This design was run with a modified .lib file in place of the original IHP SG13G2 PDK's. Gate delays, capacitances and power were changed (see the excerpt below), so these are not the results of the original IHP SG13G2. The PDK's .lef, .gds and wire RC files are unchanged.

## src/rtl/alu_pkg.sv

```systemverilog
// Shared ALU definitions: multiply op-codes and the sequential multiplier state encoding.
package alu_pkg;

    localparam logic [5:0] OP_MULT  = 6'd24;
    localparam logic [5:0] OP_MULTU = 6'd25;

    typedef enum logic [1:0] {
        IDLE = 2'd0,
        RUN  = 2'd1,
        DONE = 2'd2
    } mulState_t;

endpackage

```

## src/rtl/mult_step.sv

```systemverilog
// One shift-add step of the radix-2 multiplier: conditional add into the upper half, then shift right.
module mult_step #(
    parameter int WIDTH = 32
) (
    input  logic [2*WIDTH-1:0] acc,
    input  logic [WIDTH-1:0]   multiplicand,
    output logic [2*WIDTH-1:0] accNext
);

    logic [WIDTH:0] sum;

    // The carry out of the add becomes the new MSB after the shift.
    always_comb begin
        sum = {1'b0, acc[2*WIDTH-1:WIDTH]};
        if (acc[0]) sum = sum + {1'b0, multiplicand};
        accNext = {sum, acc[WIDTH-1:1]};
    end

endmodule

```

## src/rtl/seq_multiplier.sv

```systemverilog
// Sequential WIDTH-step shift-add multiplier (MULTU always; MULT when SEQ_MULTIPLIER_SIGNED_EN is defined).
module seq_multiplier
    import alu_pkg::*;
#(
    parameter int WIDTH = 32,
    parameter int CNT_W = $clog2(WIDTH+1)
) (
    input  logic               clk,
    input  logic               reset,
    input  logic               start,
    input  logic [5:0]         op,
    input  logic [WIDTH-1:0]   data_a,
    input  logic [WIDTH-1:0]   data_b,
    output logic               busy,
    output logic               done,
    output logic [2*WIDTH-1:0] product
);

    mulState_t state, nextState;

    logic [CNT_W-1:0]   count;
    logic [2*WIDTH-1:0] acc, accNext;
    logic [WIDTH-1:0]   multiplicand;
    logic [WIDTH-1:0]   magA, magB;
    logic [2*WIDTH-1:0] result;
    logic               opOk, accept, lastStep;

`ifdef SEQ_MULTIPLIER_SIGNED_EN
    logic isSigned, negate;

    // Signed operands run through the unsigned datapath as magnitudes.
    always_comb begin
        isSigned = (op == OP_MULT);
        opOk     = (op == OP_MULTU) || isSigned;
        magA     = (isSigned && data_a[WIDTH-1]) ? -data_a : data_a;
        magB     = (isSigned && data_b[WIDTH-1]) ? -data_b : data_b;
        result   = negate ? -accNext : accNext;
    end
`else
    always_comb begin
        opOk   = (op == OP_MULTU);
        magA   = data_a;
        magB   = data_b;
        result = accNext;
    end
`endif

    assign accept   = start && opOk && (state != RUN);
    assign lastStep = (state == RUN) && (count == CNT_W'(WIDTH-1));

    mult_step #(.WIDTH(WIDTH)) step (
        .acc          (acc),
        .multiplicand (multiplicand),
        .accNext      (accNext)
    );

    always_ff @(posedge clk) begin
        if (reset) state <= IDLE;
        else       state <= nextState;
    end

    always_comb begin
        nextState = state;
        busy      = 1'b0;
        done      = 1'b0;
        case (state)
            IDLE: if (accept) nextState = RUN;
            RUN: begin
                busy = 1'b1;
                if (lastStep) nextState = DONE;
            end
            DONE: begin
                done      = 1'b1;
                nextState = accept ? RUN : IDLE;
            end
            default: nextState = IDLE;
        endcase
    end

    // product only ever loads the finished result, never the running accumulator.
    always_ff @(posedge clk) begin
        if (reset) begin
            count        <= '0;
            acc          <= '0;
            multiplicand <= '0;
            product      <= '0;
`ifdef SEQ_MULTIPLIER_SIGNED_EN
            negate       <= 1'b0;
`endif
        end else if (accept) begin
            count        <= '0;
            acc          <= {{WIDTH{1'b0}}, magB};
            multiplicand <= magA;
`ifdef SEQ_MULTIPLIER_SIGNED_EN
            negate       <= isSigned && (data_a[WIDTH-1] ^ data_b[WIDTH-1]);
`endif
        end else if (state == RUN) begin
            acc   <= accNext;
            count <= count + CNT_W'(1);
            if (lastStep) product <= result;
        end
    end

endmodule
```

## config.mk

```make
export PLATFORM = ihp-sg13g2
export DESIGN_NAME = seq_multiplier
export DESIGN_NICKNAME = d
export VERILOG_FILES = /design/src/rtl/alu_pkg.sv /design/src/rtl/mult_step.sv /design/src/rtl/seq_multiplier.sv
export SDC_FILE = /design/constraint.sdc
export NUM_CORES = 1
export LEC_CHECK = 0
export BUFFER_PORTS_ARGS = -buffer_cell sg13g2_buf_1
export CAP_MARGIN = 5
export CORE_ASPECT_RATIO = 0.9
export CORE_MARGIN = 35
export CORE_UTILIZATION = 48
export DETAILED_ROUTE_END_ITERATION = 6
export LIB_FILES = /design/modified/sg13g2_stdcell_typ_1p20V_25C.lib
export PLACE_DENSITY_LB_ADDON = 0.12
export SYNTH_ARGS = -nofsm -noshare
export SYNTH_HDL_FRONTEND = slang
export SYNTH_SLANG_ARGS = --single-unit
```

## constraint.sdc

```tcl
create_clock -name clk -period 2.46 [get_ports clk]
set_clock_uncertainty 0.2 [all_clocks]
set_input_delay 0.123 -clock clk [delete_from_list [all_inputs] [get_ports clk]]
set_output_delay 0.123 -clock clk [all_outputs]
set_load 0.1 [all_outputs]
```

## ihp-sg13g2_excerpts/config.mk

```make
# From ihp-sg13g2/config.mk (excerpt)
# A value set with ?= is a default, which the design's own settings replace.
export DONT_USE_CELLS += \
sg13g2_lgcp_1 \
sg13g2_sighold \
sg13g2_slgcp_1 \
sg13g2_dfrbp_2
export IO_PLACER_V ?= Metal2
export IO_PLACER_H ?= Metal3
export MIN_ROUTING_LAYER    ?= Metal2
export MAX_ROUTING_LAYER    ?= Metal5
```

## ihp-sg13g2_excerpts/tech.lef

```lef
# From ihp-sg13g2/lef/sg13g2_tech.lef (excerpt)
LAYER Metal2
  TYPE ROUTING ;
  DIRECTION VERTICAL ;
  PITCH 0.48 ;
  WIDTH 0.20 ;
END Metal2
LAYER Metal3
  TYPE ROUTING ;
  DIRECTION HORIZONTAL ;
  PITCH 0.42 ;
  WIDTH 0.20 ;
END Metal3
LAYER Metal4
  TYPE ROUTING ;
  DIRECTION VERTICAL ;
  PITCH 0.48 ;
  WIDTH 0.20 ;
END Metal4
LAYER Metal5
  TYPE ROUTING ;
  DIRECTION HORIZONTAL ;
  PITCH 0.42 ;
  WIDTH 0.20 ;
END Metal5
# From ihp-sg13g2/lef/sg13g2_stdcell.lef (excerpt)
SITE CoreSite
  CLASS CORE ;
  SIZE 0.48 BY 3.78 ;
END CoreSite
```

## ihp-sg13g2_excerpts/setRC.tcl

```tcl
# From ihp-sg13g2/setRC.tcl (excerpt)
# Resistance in kohm and capacitance in pF, per um of wire. Final timing uses extracted values instead.
set_layer_rc -layer Metal2 -resistance 2.53519E-03 -capacitance 1.69121E-04
set_layer_rc -layer Metal3 -resistance 1.54329E-03 -capacitance 1.82832E-04
set_layer_rc -layer Metal4 -resistance 6.31424E-04 -capacitance 1.66454E-04
set_layer_rc -layer Metal5 -resistance 6.84051E-04 -capacitance 8.57431E-05
set_wire_rc -signal -resistance 2.07259E-03 -capacitance 1.73072E-04
set_wire_rc -clock -resistance 2.48603E-03 -capacitance 1.44812E-04
```

## ihp-sg13g2_excerpts/modified/cells.lib

```liberty
/* modified .lib: these are not the original PDK's values */
/* Excerpt of the modified library that the flow read. It holds, for a selection of cell families,
   the type with the most total area after synthesis. Some cells of the worst setup path after
   layout are included. Some of that path's arcs have their delay table, with only the index points
   near the path's slews and loads. The other tables are samples, cut to their first index points.
   Other cells, attributes and tables are omitted. */
/* /design/modified/sg13g2_stdcell_typ_1p20V_25C.lib (modified) */
library (sg13g2_stdcell_typ_1p20V_25C) {
  delay_model : table_lookup;
  capacitive_load_unit (1,pf);
  leakage_power_unit : "1pW";
  time_unit : "1ns";
  voltage_unit : "1V";
  nom_voltage : 1.2;
  power_lut_template (POWER_7x7ds1) {
    variable_1 : input_transition_time;
    variable_2 : total_output_net_capacitance;
  }
  lu_table_template (TIMING_DELAY_7x7ds1) {
    variable_1 : input_net_transition;
    variable_2 : total_output_net_capacitance;
  }
  power_lut_template (passive_POWER_7x1ds1) {
    variable_1 : input_transition_time;
  }
  cell (sg13g2_a21oi_1) {
    area : 9.072;
    cell_leakage_power : 242.691;
    pin (Y) {
      direction : "output";
      function : "!((A1*A2)+B1)";
      timing () {
        related_pin : "A1";
        timing_sense : negative_unate;
        timing_type : combinational;
        cell_rise (TIMING_DELAY_7x7ds1) {
          index_1 ("0.0186, 0.0966, 0.174");
          index_2 ("0.001, 0.0234");
          values ( \
            "0.0445647, 0.169768", \
            "0.0690154, 0.200604", \
            "0.0823998, 0.226529" \
          );
        }
      }
      internal_power () {
        related_pin : "B1";
        rise_power (POWER_7x7ds1) {
          index_1 ("0.0186, 0.0966");
          index_2 ("0.001, 0.0234");
          values ( \
            "0.00182997, 0.00219508", \
            "0.00178146, 0.00199201" \
          );
        }
      }
    }
    pin (A1) {
      direction : "input";
      capacitance : 0.00256183;
    }
    pin (A2) {
      direction : "input";
      capacitance : 0.00259207;
    }
    pin (B1) {
      direction : "input";
      capacitance : 0.00244655;
    }
  }
  cell (sg13g2_and2_1) {
    area : 9.072;
    cell_leakage_power : 191.278;
    pin (X) {
      direction : "output";
      function : "(A*B)";
    }
    pin (A) {
      direction : "input";
      capacitance : 0.00205947;
    }
    pin (B) {
      direction : "input";
      capacitance : 0.00205426;
    }
  }
  cell (sg13g2_and4_1) {
    area : 14.5152;
    pin (X) {
      direction : "output";
      function : "(A*B*C*D)";
      timing () {
        related_pin : "D";
        timing_sense : positive_unate;
        timing_type : combinational;
        cell_rise (TIMING_DELAY_7x7ds1) {
          index_1 ("0.174, 0.3294");
          index_2 ("0.0234, 0.039");
          values ( \
            "0.253352, 0.295564", \
            "0.285224, 0.328177" \
          );
        }
      }
    }
    pin (A) {
      direction : "input";
      capacitance : 0.00191951;
    }
    pin (B) {
      direction : "input";
      capacitance : 0.00202159;
    }
    pin (C) {
      direction : "input";
      capacitance : 0.00201786;
    }
    pin (D) {
      direction : "input";
      capacitance : 0.00202431;
    }
  }
  cell (sg13g2_buf_1) {
    area : 7.2576;
    cell_leakage_power : 195.261;
    pin (X) {
      direction : "output";
      function : "A";
    }
    pin (A) {
      direction : "input";
      capacitance : 0.00187861;
    }
  }
  cell (sg13g2_dfrbpq_1) {
    area : 48.9888;
    cell_leakage_power : 1133.35;
    pin (Q) {
      direction : "output";
      function : "IQ";
      timing () {
        related_pin : "CLK";
        timing_sense : non_unate;
        timing_type : rising_edge;
        cell_rise (TIMING_DELAY_7x7ds1) {
          index_1 ("0.0186, 0.0966");
          index_2 ("0.001, 0.0234");
          values ( \
            "0.143807, 0.203832", \
            "0.178372, 0.238926" \
          );
        }
      }
    }
    pin (CLK) {
      direction : "input";
      capacitance : 0.00307434;
      internal_power () {
        rise_power (passive_POWER_7x1ds1) {
          index_1 ("0.0186, 0.0966");
          values ( \
            "0.00596527, 0.00575667" \
          );
        }
      }
    }
    pin (D) {
      direction : "input";
      capacitance : 0.00157578;
    }
    pin (RESET_B) {
      direction : "input";
      capacitance : 0.00564619;
    }
    ff (IQ,IQN) {
      clear : "RESET_B'";
      clocked_on : "CLK";
      next_state : "D";
    }
  }
  cell (sg13g2_dlygate4sd3_1) {
    area : 16.3296;
    pin (X) {
      direction : "output";
      function : "A";
      timing () {
        related_pin : "A";
        timing_sense : positive_unate;
        timing_type : combinational;
        cell_rise (TIMING_DELAY_7x7ds1) {
          index_1 ("0.0186, 0.0966");
          index_2 ("0.001, 0.0234, 0.039");
          values ( \
            "0.379556, 0.465251, 0.514578", \
            "0.424236, 0.509972, 0.55921" \
          );
        }
      }
    }
    pin (A) {
      direction : "input";
      capacitance : 0.00124645;
    }
  }
  cell (sg13g2_inv_1) {
    area : 5.4432;
    cell_leakage_power : 144.907;
    pin (Y) {
      direction : "output";
      function : "!(A)";
      timing () {
        related_pin : "A";
        timing_sense : negative_unate;
        timing_type : combinational;
        cell_fall (TIMING_DELAY_7x7ds1) {
          index_1 ("0.0186, 0.0966, 0.174");
          index_2 ("0.0234, 0.039");
          values ( \
            "0.0959571, 0.141789", \
            "0.156741, 0.206791", \
            "0.20202, 0.260909" \
          );
        }
      }
    }
    pin (A) {
      direction : "input";
      capacitance : 0.00220794;
    }
  }
  cell (sg13g2_mux2_1) {
    area : 18.144;
    cell_leakage_power : 480.361;
    pin (X) {
      direction : "output";
      function : "(!S*A0)+(S*A1)";
      timing () {
        related_pin : "A0";
        timing_sense : positive_unate;
        timing_type : combinational;
        cell_rise (TIMING_DELAY_7x7ds1) {
          index_1 ("0.0186, 0.0966");
          index_2 ("0.001, 0.0234, 0.039");
          values ( \
            "0.0707639, 0.134018, 0.173778", \
            "0.102573, 0.166126, 0.205972" \
          );
        }
      }
    }
    pin (A0) {
      direction : "input";
      capacitance : 0.00247469;
    }
    pin (A1) {
      direction : "input";
      capacitance : 0.0025673;
    }
    pin (S) {
      direction : "input";
      capacitance : 0.00449478;
    }
  }
  cell (sg13g2_nand2_1) {
    area : 7.2576;
    cell_leakage_power : 140.555;
    pin (Y) {
      direction : "output";
      function : "!(A*B)";
      internal_power () {
        related_pin : "B";
        rise_power (POWER_7x7ds1) {
          index_1 ("0.0186, 0.0966");
          index_2 ("0.001, 0.0234, 0.039");
          values ( \
            "0.00143861, 0.00154742, 0.00152922", \
            "0.00132611, 0.00144703, 0.00145086" \
          );
        }
      }
    }
    pin (A) {
      direction : "input";
      capacitance : 0.0024819;
    }
    pin (B) {
      direction : "input";
      capacitance : 0.00256118;
    }
  }
  cell (sg13g2_nand2b_1) {
    area : 9.072;
    pin (Y) {
      direction : "output";
      function : "!(!A_N*B)";
      timing () {
        related_pin : "A_N";
        timing_sense : positive_unate;
        timing_type : combinational;
        cell_rise (TIMING_DELAY_7x7ds1) {
          index_1 ("0.0186, 0.0966");
          index_2 ("0.001, 0.0234");
          values ( \
            "0.0536526, 0.12109", \
            "0.0880043, 0.15603" \
          );
        }
      }
    }
    pin (A_N) {
      direction : "input";
      capacitance : 0.00192827;
    }
    pin (B) {
      direction : "input";
      capacitance : 0.00260182;
    }
  }
  cell (sg13g2_nor2_1) {
    area : 7.2576;
    cell_leakage_power : 121.068;
    pin (Y) {
      direction : "output";
      function : "!(A+B)";
    }
    pin (A) {
      direction : "input";
      capacitance : 0.00258458;
    }
    pin (B) {
      direction : "input";
      capacitance : 0.0024812;
    }
  }
  cell (sg13g2_nor4_1) {
    area : 10.8864;
    pin (Y) {
      direction : "output";
      function : "!(A+B+C+D)";
      timing () {
        related_pin : "C";
        timing_sense : negative_unate;
        timing_type : combinational;
        cell_rise (TIMING_DELAY_7x7ds1) {
          index_1 ("0.0186, 0.0966, 0.174");
          index_2 ("0.001, 0.0234, 0.039");
          values ( \
            "0.121063, 0.45204, 0.679346", \
            "0.150742, 0.48408, 0.712174", \
            "0.171798, 0.514436, 0.742708" \
          );
        }
      }
    }
    pin (A) {
      direction : "input";
      capacitance : 0.00253874;
    }
    pin (B) {
      direction : "input";
      capacitance : 0.00255255;
    }
    pin (C) {
      direction : "input";
      capacitance : 0.00252648;
    }
    pin (D) {
      direction : "input";
      capacitance : 0.0024077;
    }
  }
  cell (sg13g2_o21ai_1) {
    area : 9.072;
    cell_leakage_power : 296.338;
    pin (Y) {
      direction : "output";
      function : "!((A1+A2)*B1)";
      timing () {
        related_pin : "A1";
        timing_sense : negative_unate;
        timing_type : combinational;
        cell_rise (TIMING_DELAY_7x7ds1) {
          index_1 ("0.0186, 0.0966");
          index_2 ("0.001, 0.0234");
          values ( \
            "0.0681783, 0.2281", \
            "0.0972553, 0.261153" \
          );
        }
      }
    }
    pin (A1) {
      direction : "input";
      capacitance : 0.00357384;
    }
    pin (A2) {
      direction : "input";
      capacitance : 0.00354104;
    }
    pin (B1) {
      direction : "input";
      capacitance : 0.00340221;
    }
  }
  cell (sg13g2_or2_1) {
    area : 9.072;
    cell_leakage_power : 207.96;
    pin (X) {
      direction : "output";
      function : "(A+B)";
      timing () {
        related_pin : "A";
        timing_sense : positive_unate;
        timing_type : combinational;
        cell_rise (TIMING_DELAY_7x7ds1) {
          index_1 ("0.0186, 0.0966, 0.174");
          index_2 ("0.001, 0.0234, 0.039");
          values ( \
            "0.0445297, 0.0966494, 0.130961", \
            "0.073889, 0.126422, 0.160776", \
            "0.0928226, 0.146043, 0.180364" \
          );
        }
      }
    }
    pin (A) {
      direction : "input";
      capacitance : 0.00219719;
    }
    pin (B) {
      direction : "input";
      capacitance : 0.00204444;
    }
  }
  cell (sg13g2_tiehi) {
    area : 7.2576;
    cell_leakage_power : 132.391;
    pin (L_HI) {
      direction : "output";
      function : "1";
    }
  }
  cell (sg13g2_xnor2_1) {
    area : 14.5152;
    cell_leakage_power : 233.72;
    pin (Y) {
      direction : "output";
      function : "!(A^B)";
      timing () {
        related_pin : "A";
        timing_sense : non_unate;
        timing_type : combinational;
        cell_rise (TIMING_DELAY_7x7ds1) {
          index_1 ("0.0186, 0.0966");
          index_2 ("0.001, 0.0234, 0.039");
          values ( \
            "0.0505884, 0.173366, 0.257003", \
            "0.0762022, 0.203282, 0.287257" \
          );
        }
      }
    }
    pin (A) {
      direction : "input";
      capacitance : 0.00460987;
    }
    pin (B) {
      direction : "input";
      capacitance : 0.00417241;
    }
  }
}
```

Results with the modified .lib:
Cells and area after synthesis, for the excerpt's cell types
{"cell_type": "dfrbpq_1", "count": 168, "total_area_um2": 8230.1}
{"cell_type": "nand2_1", "count": 228, "total_area_um2": 1654.7}
{"cell_type": "a21oi_1", "count": 128, "total_area_um2": 1161.2}
{"cell_type": "nor2_1", "count": 125, "total_area_um2": 907.2}
{"cell_type": "buf_1", "count": 98, "total_area_um2": 711.2}
{"cell_type": "xnor2_1", "count": 48, "total_area_um2": 696.7}
{"cell_type": "o21ai_1", "count": 64, "total_area_um2": 580.6}
{"cell_type": "and2_1", "count": 22, "total_area_um2": 199.6}
{"cell_type": "or2_1", "count": 13, "total_area_um2": 117.9}
{"cell_type": "inv_1", "count": 18, "total_area_um2": 98.0}
{"cell_type": "and4_1", "count": 5, "total_area_um2": 72.6}
{"cell_type": "nand2b_1", "count": 6, "total_area_um2": 54.4}
{"cell_type": "nor4_1", "count": 2, "total_area_um2": 21.8}
{"cell_type": "mux2_1", "count": 1, "total_area_um2": 18.1}
{"cell_type": "tiehi", "count": 1, "total_area_um2": 7.3}
{"cell_type": "types not in the excerpt (17)", "count": 174, "total_area_um2": 2028.8}
{"cell_type": "total", "count": 1101, "total_area_um2": 16560.3}

Slew, load and delay along the final worst setup path
Loads are pin plus wire capacitance. Wire resistance can move a delay away from a plain table lookup.
{"block": "layout_launch", "kind": "flip-flop to flip-flop", "launch_clk_at_ns": 0.3785}
{"cell_type": "dfrbpq_1", "arc": "CLK to Q", "edge_in_out": "rise to rise", "input_wire_delay_ns": 0.0000, "input_slew_ns": 0.0283, "fanout": 2, "load_pF": 0.0063, "cell_delay_ns": 0.1623, "out_arrival_ns": 0.5407}
{"cell_type": "nand2b_1", "arc": "A_N to Y", "edge_in_out": "rise to rise", "input_wire_delay_ns": 0.0001, "input_slew_ns": 0.0332, "fanout": 2, "load_pF": 0.0061, "cell_delay_ns": 0.0755, "out_arrival_ns": 0.6163}
{"cell_type": "inv_1", "arc": "A to Y", "edge_in_out": "rise to fall", "input_wire_delay_ns": 0.0000, "input_slew_ns": 0.0421, "fanout": 6, "load_pF": 0.0372, "cell_delay_ns": 0.1556, "out_arrival_ns": 0.7719}
{"cell_type": "nor4_1", "arc": "C to Y", "edge_in_out": "fall to rise", "input_wire_delay_ns": 0.0006, "input_slew_ns": 0.1586, "fanout": 2, "load_pF": 0.0070, "cell_delay_ns": 0.2592, "out_arrival_ns": 1.0317}
{"cell_type": "and4_1", "arc": "D to X", "edge_in_out": "rise to rise", "input_wire_delay_ns": 0.0000, "input_slew_ns": 0.2342, "fanout": 4, "load_pF": 0.0270, "cell_delay_ns": 0.2751, "out_arrival_ns": 1.3069}
{"cell_type": "buf_2", "arc": "A to X", "edge_in_out": "rise to rise", "input_wire_delay_ns": 0.0008, "input_slew_ns": 0.1194, "fanout": 7, "load_pF": 0.0315, "cell_delay_ns": 0.1627, "out_arrival_ns": 1.4704}
{"cell_type": "buf_1", "arc": "A to X", "edge_in_out": "rise to rise", "input_wire_delay_ns": 0.0008, "input_slew_ns": 0.0827, "fanout": 6, "load_pF": 0.0274, "cell_delay_ns": 0.1694, "out_arrival_ns": 1.6407}
{"cell_type": "buf_2", "arc": "A to X", "edge_in_out": "rise to rise", "input_wire_delay_ns": 0.0006, "input_slew_ns": 0.1294, "fanout": 8, "load_pF": 0.0414, "cell_delay_ns": 0.1833, "out_arrival_ns": 1.8245}
{"cell_type": "nand2_1", "arc": "B to Y", "edge_in_out": "rise to fall", "input_wire_delay_ns": 0.0004, "input_slew_ns": 0.1040, "fanout": 1, "load_pF": 0.0039, "cell_delay_ns": 0.0772, "out_arrival_ns": 1.9021}
{"cell_type": "a21oi_1", "arc": "A1 to Y", "edge_in_out": "fall to rise", "input_wire_delay_ns": 0.0000, "input_slew_ns": 0.0440, "fanout": 1, "load_pF": 0.0030, "cell_delay_ns": 0.0641, "out_arrival_ns": 1.9663}
{"cell_type": "dlygate4sd3_1", "arc": "A to X", "edge_in_out": "rise to rise", "input_wire_delay_ns": 0.0000, "input_slew_ns": 0.0634, "fanout": 1, "load_pF": 0.0032, "cell_delay_ns": 0.4135, "out_arrival_ns": 2.3798}
{"block": "layout_capture", "arrival_time_ns": 2.3798, "t_required_ns": 2.5341, "slack_ns": 0.1543}

Results with the modified .lib:
==> summary.md <==
| Metric | Value |
|---|---|
| Fraction of layout cells with a size suffix above 1 | 0.0466 |
| Reg2reg end | multiplicand[27] |
| Tapcells | 0 |
| DR iter-0 viols | 480 |
| Slowest stage delay, CP | 0.41 ns |
| Arrival @ worst endpoint | 2.38 ns |
| Post-route clock period utilization | 0.937 |
| First-pass GRT wire length | 57300 um |
| Worst slew pin tran | 0.545 ns |
| VDD IR-drop max | 7.03 mV |
| CP most frequent cell | buf_2 |
| Final setup viols | 0 |
| Die Area | 65400 um^2 |
| Commonest non-fill, non-tap cells in the layout | buf_1, nand2_1, dfrbpq_1, tiehi, a21oi_1 |
| Crit path launch | state[1] |
| R2R Setup Slk | 0.15 ns |
| Residual DRC count | 0 |
| Critical Path End | multiplicand[27] |
| Tot Pwr | 4.16 mW |
| RSZ-0062 raised after global routing | no |
| Maximum clock rate | 434 MHz |
| Tmin final | 2.31 ns |
| Die width | 266 um |
| Area leader, netlist | dfrbpq_1 |
| Status | finished, violations left |
| Total number of vias | 8160 |
| Grt ovf | 0 |
| Synth warnings | 1 |
| Worst Reg-to-Reg Cells | 10 |
| NetSw | 987 uW |
| Vert. Die Dim | 246 um |
| Vias/cell | 5.36 |
| Final #Nets | 1589 |
| Largest net degree at the start of global routing | 17 |
| Metal3 WL post-DR | 16200 um |
| Max-cap violations | 0 |
| TritonRoute pass-1 iters | 5 |
| Int Pwr | 3.17 mW |
| Crit path launch type | flip-flop |
| WS Path Type | flip-flop to flip-flop |
| DP HPWL | 29100 um |
| Area Overhead vs Synth | 29.0% |
| CP max FO | 8 |
| Violated checks | max-fanout violations |
| IO Pins | 139 |
| Antenna violations before repair | 0 |
| P_leak | 1830 nW |
| Clock network fraction of design power | 0.484 |
| FF-to-FF Start | state[1] |
| Initial Util | 0.498 |
| Worst skew pair latency | 0.39 ns |
| DRT Metal2 WL | 20200 um |
| Worst-path cell chain | nand2b_1 -> inv_1 -> nor4_1 -> and4_1 -> buf_2 -> buf_1 -> buf_2 -> nand2_1 -> a21oi_1 -> dlygate4sd3_1 |
| Routed WL per cell | 24.4 um |
| Max Buffers Root-to-Sink | 3 |
| Share of the synthesized area in the top cell type | 0.497 |
| WP data required | 2.53 ns |
| Ant diodes | 0 |
| Max-fanout violation count | 1 |
| Final WL | 37200 um |
| Mapped Area | 16600 um^2 |
| Routed length on Metal4 | 727 um |
| Clock transition at path regs | 0.03 ns |
| Mean Syn Cell Area | 15.0 um^2 |
| CTS buffer count | 49 |
| CTS root buf | buf_8 |
| Yosys cell types | 32 |
| H-tree Lvls | 5 |
| CORE AREA | 33200 um^2 |
| Top cells by area, synth | dfrbpq_1, nand2_1, a21oi_1 |
| Sequential area share after synthesis | 0.497 |
| Commonest non-fill, non-tap cell in the layout | buf_1 |
| Synth Instances | 1101 |
| Slew HR | 0.783 |
| Final GP Congestion | 0.507 |
| #FFs+latches synth | 168 |
| ANT nets after route | 0 |
| Sw Share | 0.237 |
| Tightest Hold Check Type | input port to flip-flop |
| Power per cell area | 195 nW/um^2 |
| TritonCTS clock tree | built |
| Combinational Power Share | 0.034 |
| Rows | 45 |
| Max Slew Vio Count | 0 |
| CTS sink cnt | 168 |
| Final hold violation count | 0 |
| Crit end category | flip-flop |
| Part of the power in registers | 0.482 |
| Vias in the first global route | 8454 |
| Cell at the slowest stage of the critical path | dlygate4sd3_1 |
| GRT Util Overall | 0.0743 |
| IO buf count | 138 |
| TNS Setup | 0 ns |
[sequential cells by signal (all words and copies together), names as in the netlist]
signal and flops:
state 2, product 64, multiplicand 32, acc 64
count 6
[cell usage after synthesis (all sizes together)]
cell type	count
a21o	8
a21oi	129
a221oi	7
a22oi	41
and2	22
and3	5
and4	5
buf	115
dfrbpq	168
inv	18
mux2	1
nand2	228
nand2b	6
nand3	11
nand3b	3
nand4	6
nor2	130
nor2b	2
nor3	44
nor4	2
o21ai	64
or2	13
tiehi	1
xnor2	48
xor2	24
[cells by family after synthesis]
logic type | after synthesis | share of synthesized area
AOI/OAI and AO/OA | 249 | 0.145
xor gates and xnor gates | 72 | 0.0631
buffers and inverters | 133 | 0.0640
DFF | 168 | 0.497
muxes | 1 | 0.00110
other | 1 | 0.000438
and+or+nand+nor | 477 | 0.229
[how the worst min path moves through the flow]
stage                start              end  slack, ns  cells after the start
5_1_grt              op[0]           acc[7]       0.05                      5
4_1_cts              op[0]         count[3]       0.03                      4
3_5_place_dp   product[15]      product[15]       0.07                      2
3_3_place_gp    product[9]       product[9]       0.06                      2
2_1_floorplan    data_a[0]  multiplicand[0]       0.02                      2
6_report             op[0]           acc[7]       0.04                      5
[area by class of cell]
class | count | area [um^2]
Sequential cell | 168 | 8230
Fill cell | 1747 | 11900
Clock buffer | 57 | 1620
Multi-Input combinational cell | 799 | 7270
Timing Repair Buffer | 312 | 2930
Tie cell | 168 | 1220
Inverter | 18 | 98.0
[power by group through the flow]
stage	registers [mW]	logic, mW	clock network [mW]
final	2.01	0.142	2.01
after global placement	2.03	0.0984	0
after CTS	2.01	0.138	2.04
after floorplan	2.02	0.0631	0
after global routing	2.01	0.162	2.17
after detailed placement	2.03	0.0988	0
[worst max-delay path: cells and delay by family (launching register included)]
kind / cells / cell delay, ns
buffers and inverters: 5 / 1.08
DFF: 1 / 0.16
AOI/OAI and AO/OA: 1 / 0.06
and+or+nand+nor: 4 / 0.70
[what timing repair did]
item,4_1_cts,5_1_grt
gates resized for setup,0,3
setup buffers,0,4
endpoints found under the setup margin,0,8
endpoints found under the hold margin,69,0
hold buffers,73,0
[per-layer routing]
metal,vias to the layer above,share of wire,global-route usage
Metal1,4435,-,-
Metal3,122,0.44,0.120
Metal5,-,0,0
Metal2,3603,0.54,0.183
Metal4,0,0.020,0
[stage by stage]
step / std cells / setup WS (ns) / utilization / area (um^2) / hold slack (ns)
final: 1522 / 0.154 / 0.643 / 21400 / 0.0369
after global routing: 1522 / 0.00356 / 0.643 / 21400 / 0.0504
after CTS: 1518 / 0.0594 / 0.642 / 21300 / 0.0283
after detailed placement: 1388 / 0.0872 / 0.557 / 18500 / 0.0681
after global placement: 1387 / 0.158 / 0.557 / 18500 / 0.0628
after floorplan: 1268 / 0.328 / - / 17800 / 0.0227
Note: power is estimated with default switching activity, not from simulation.
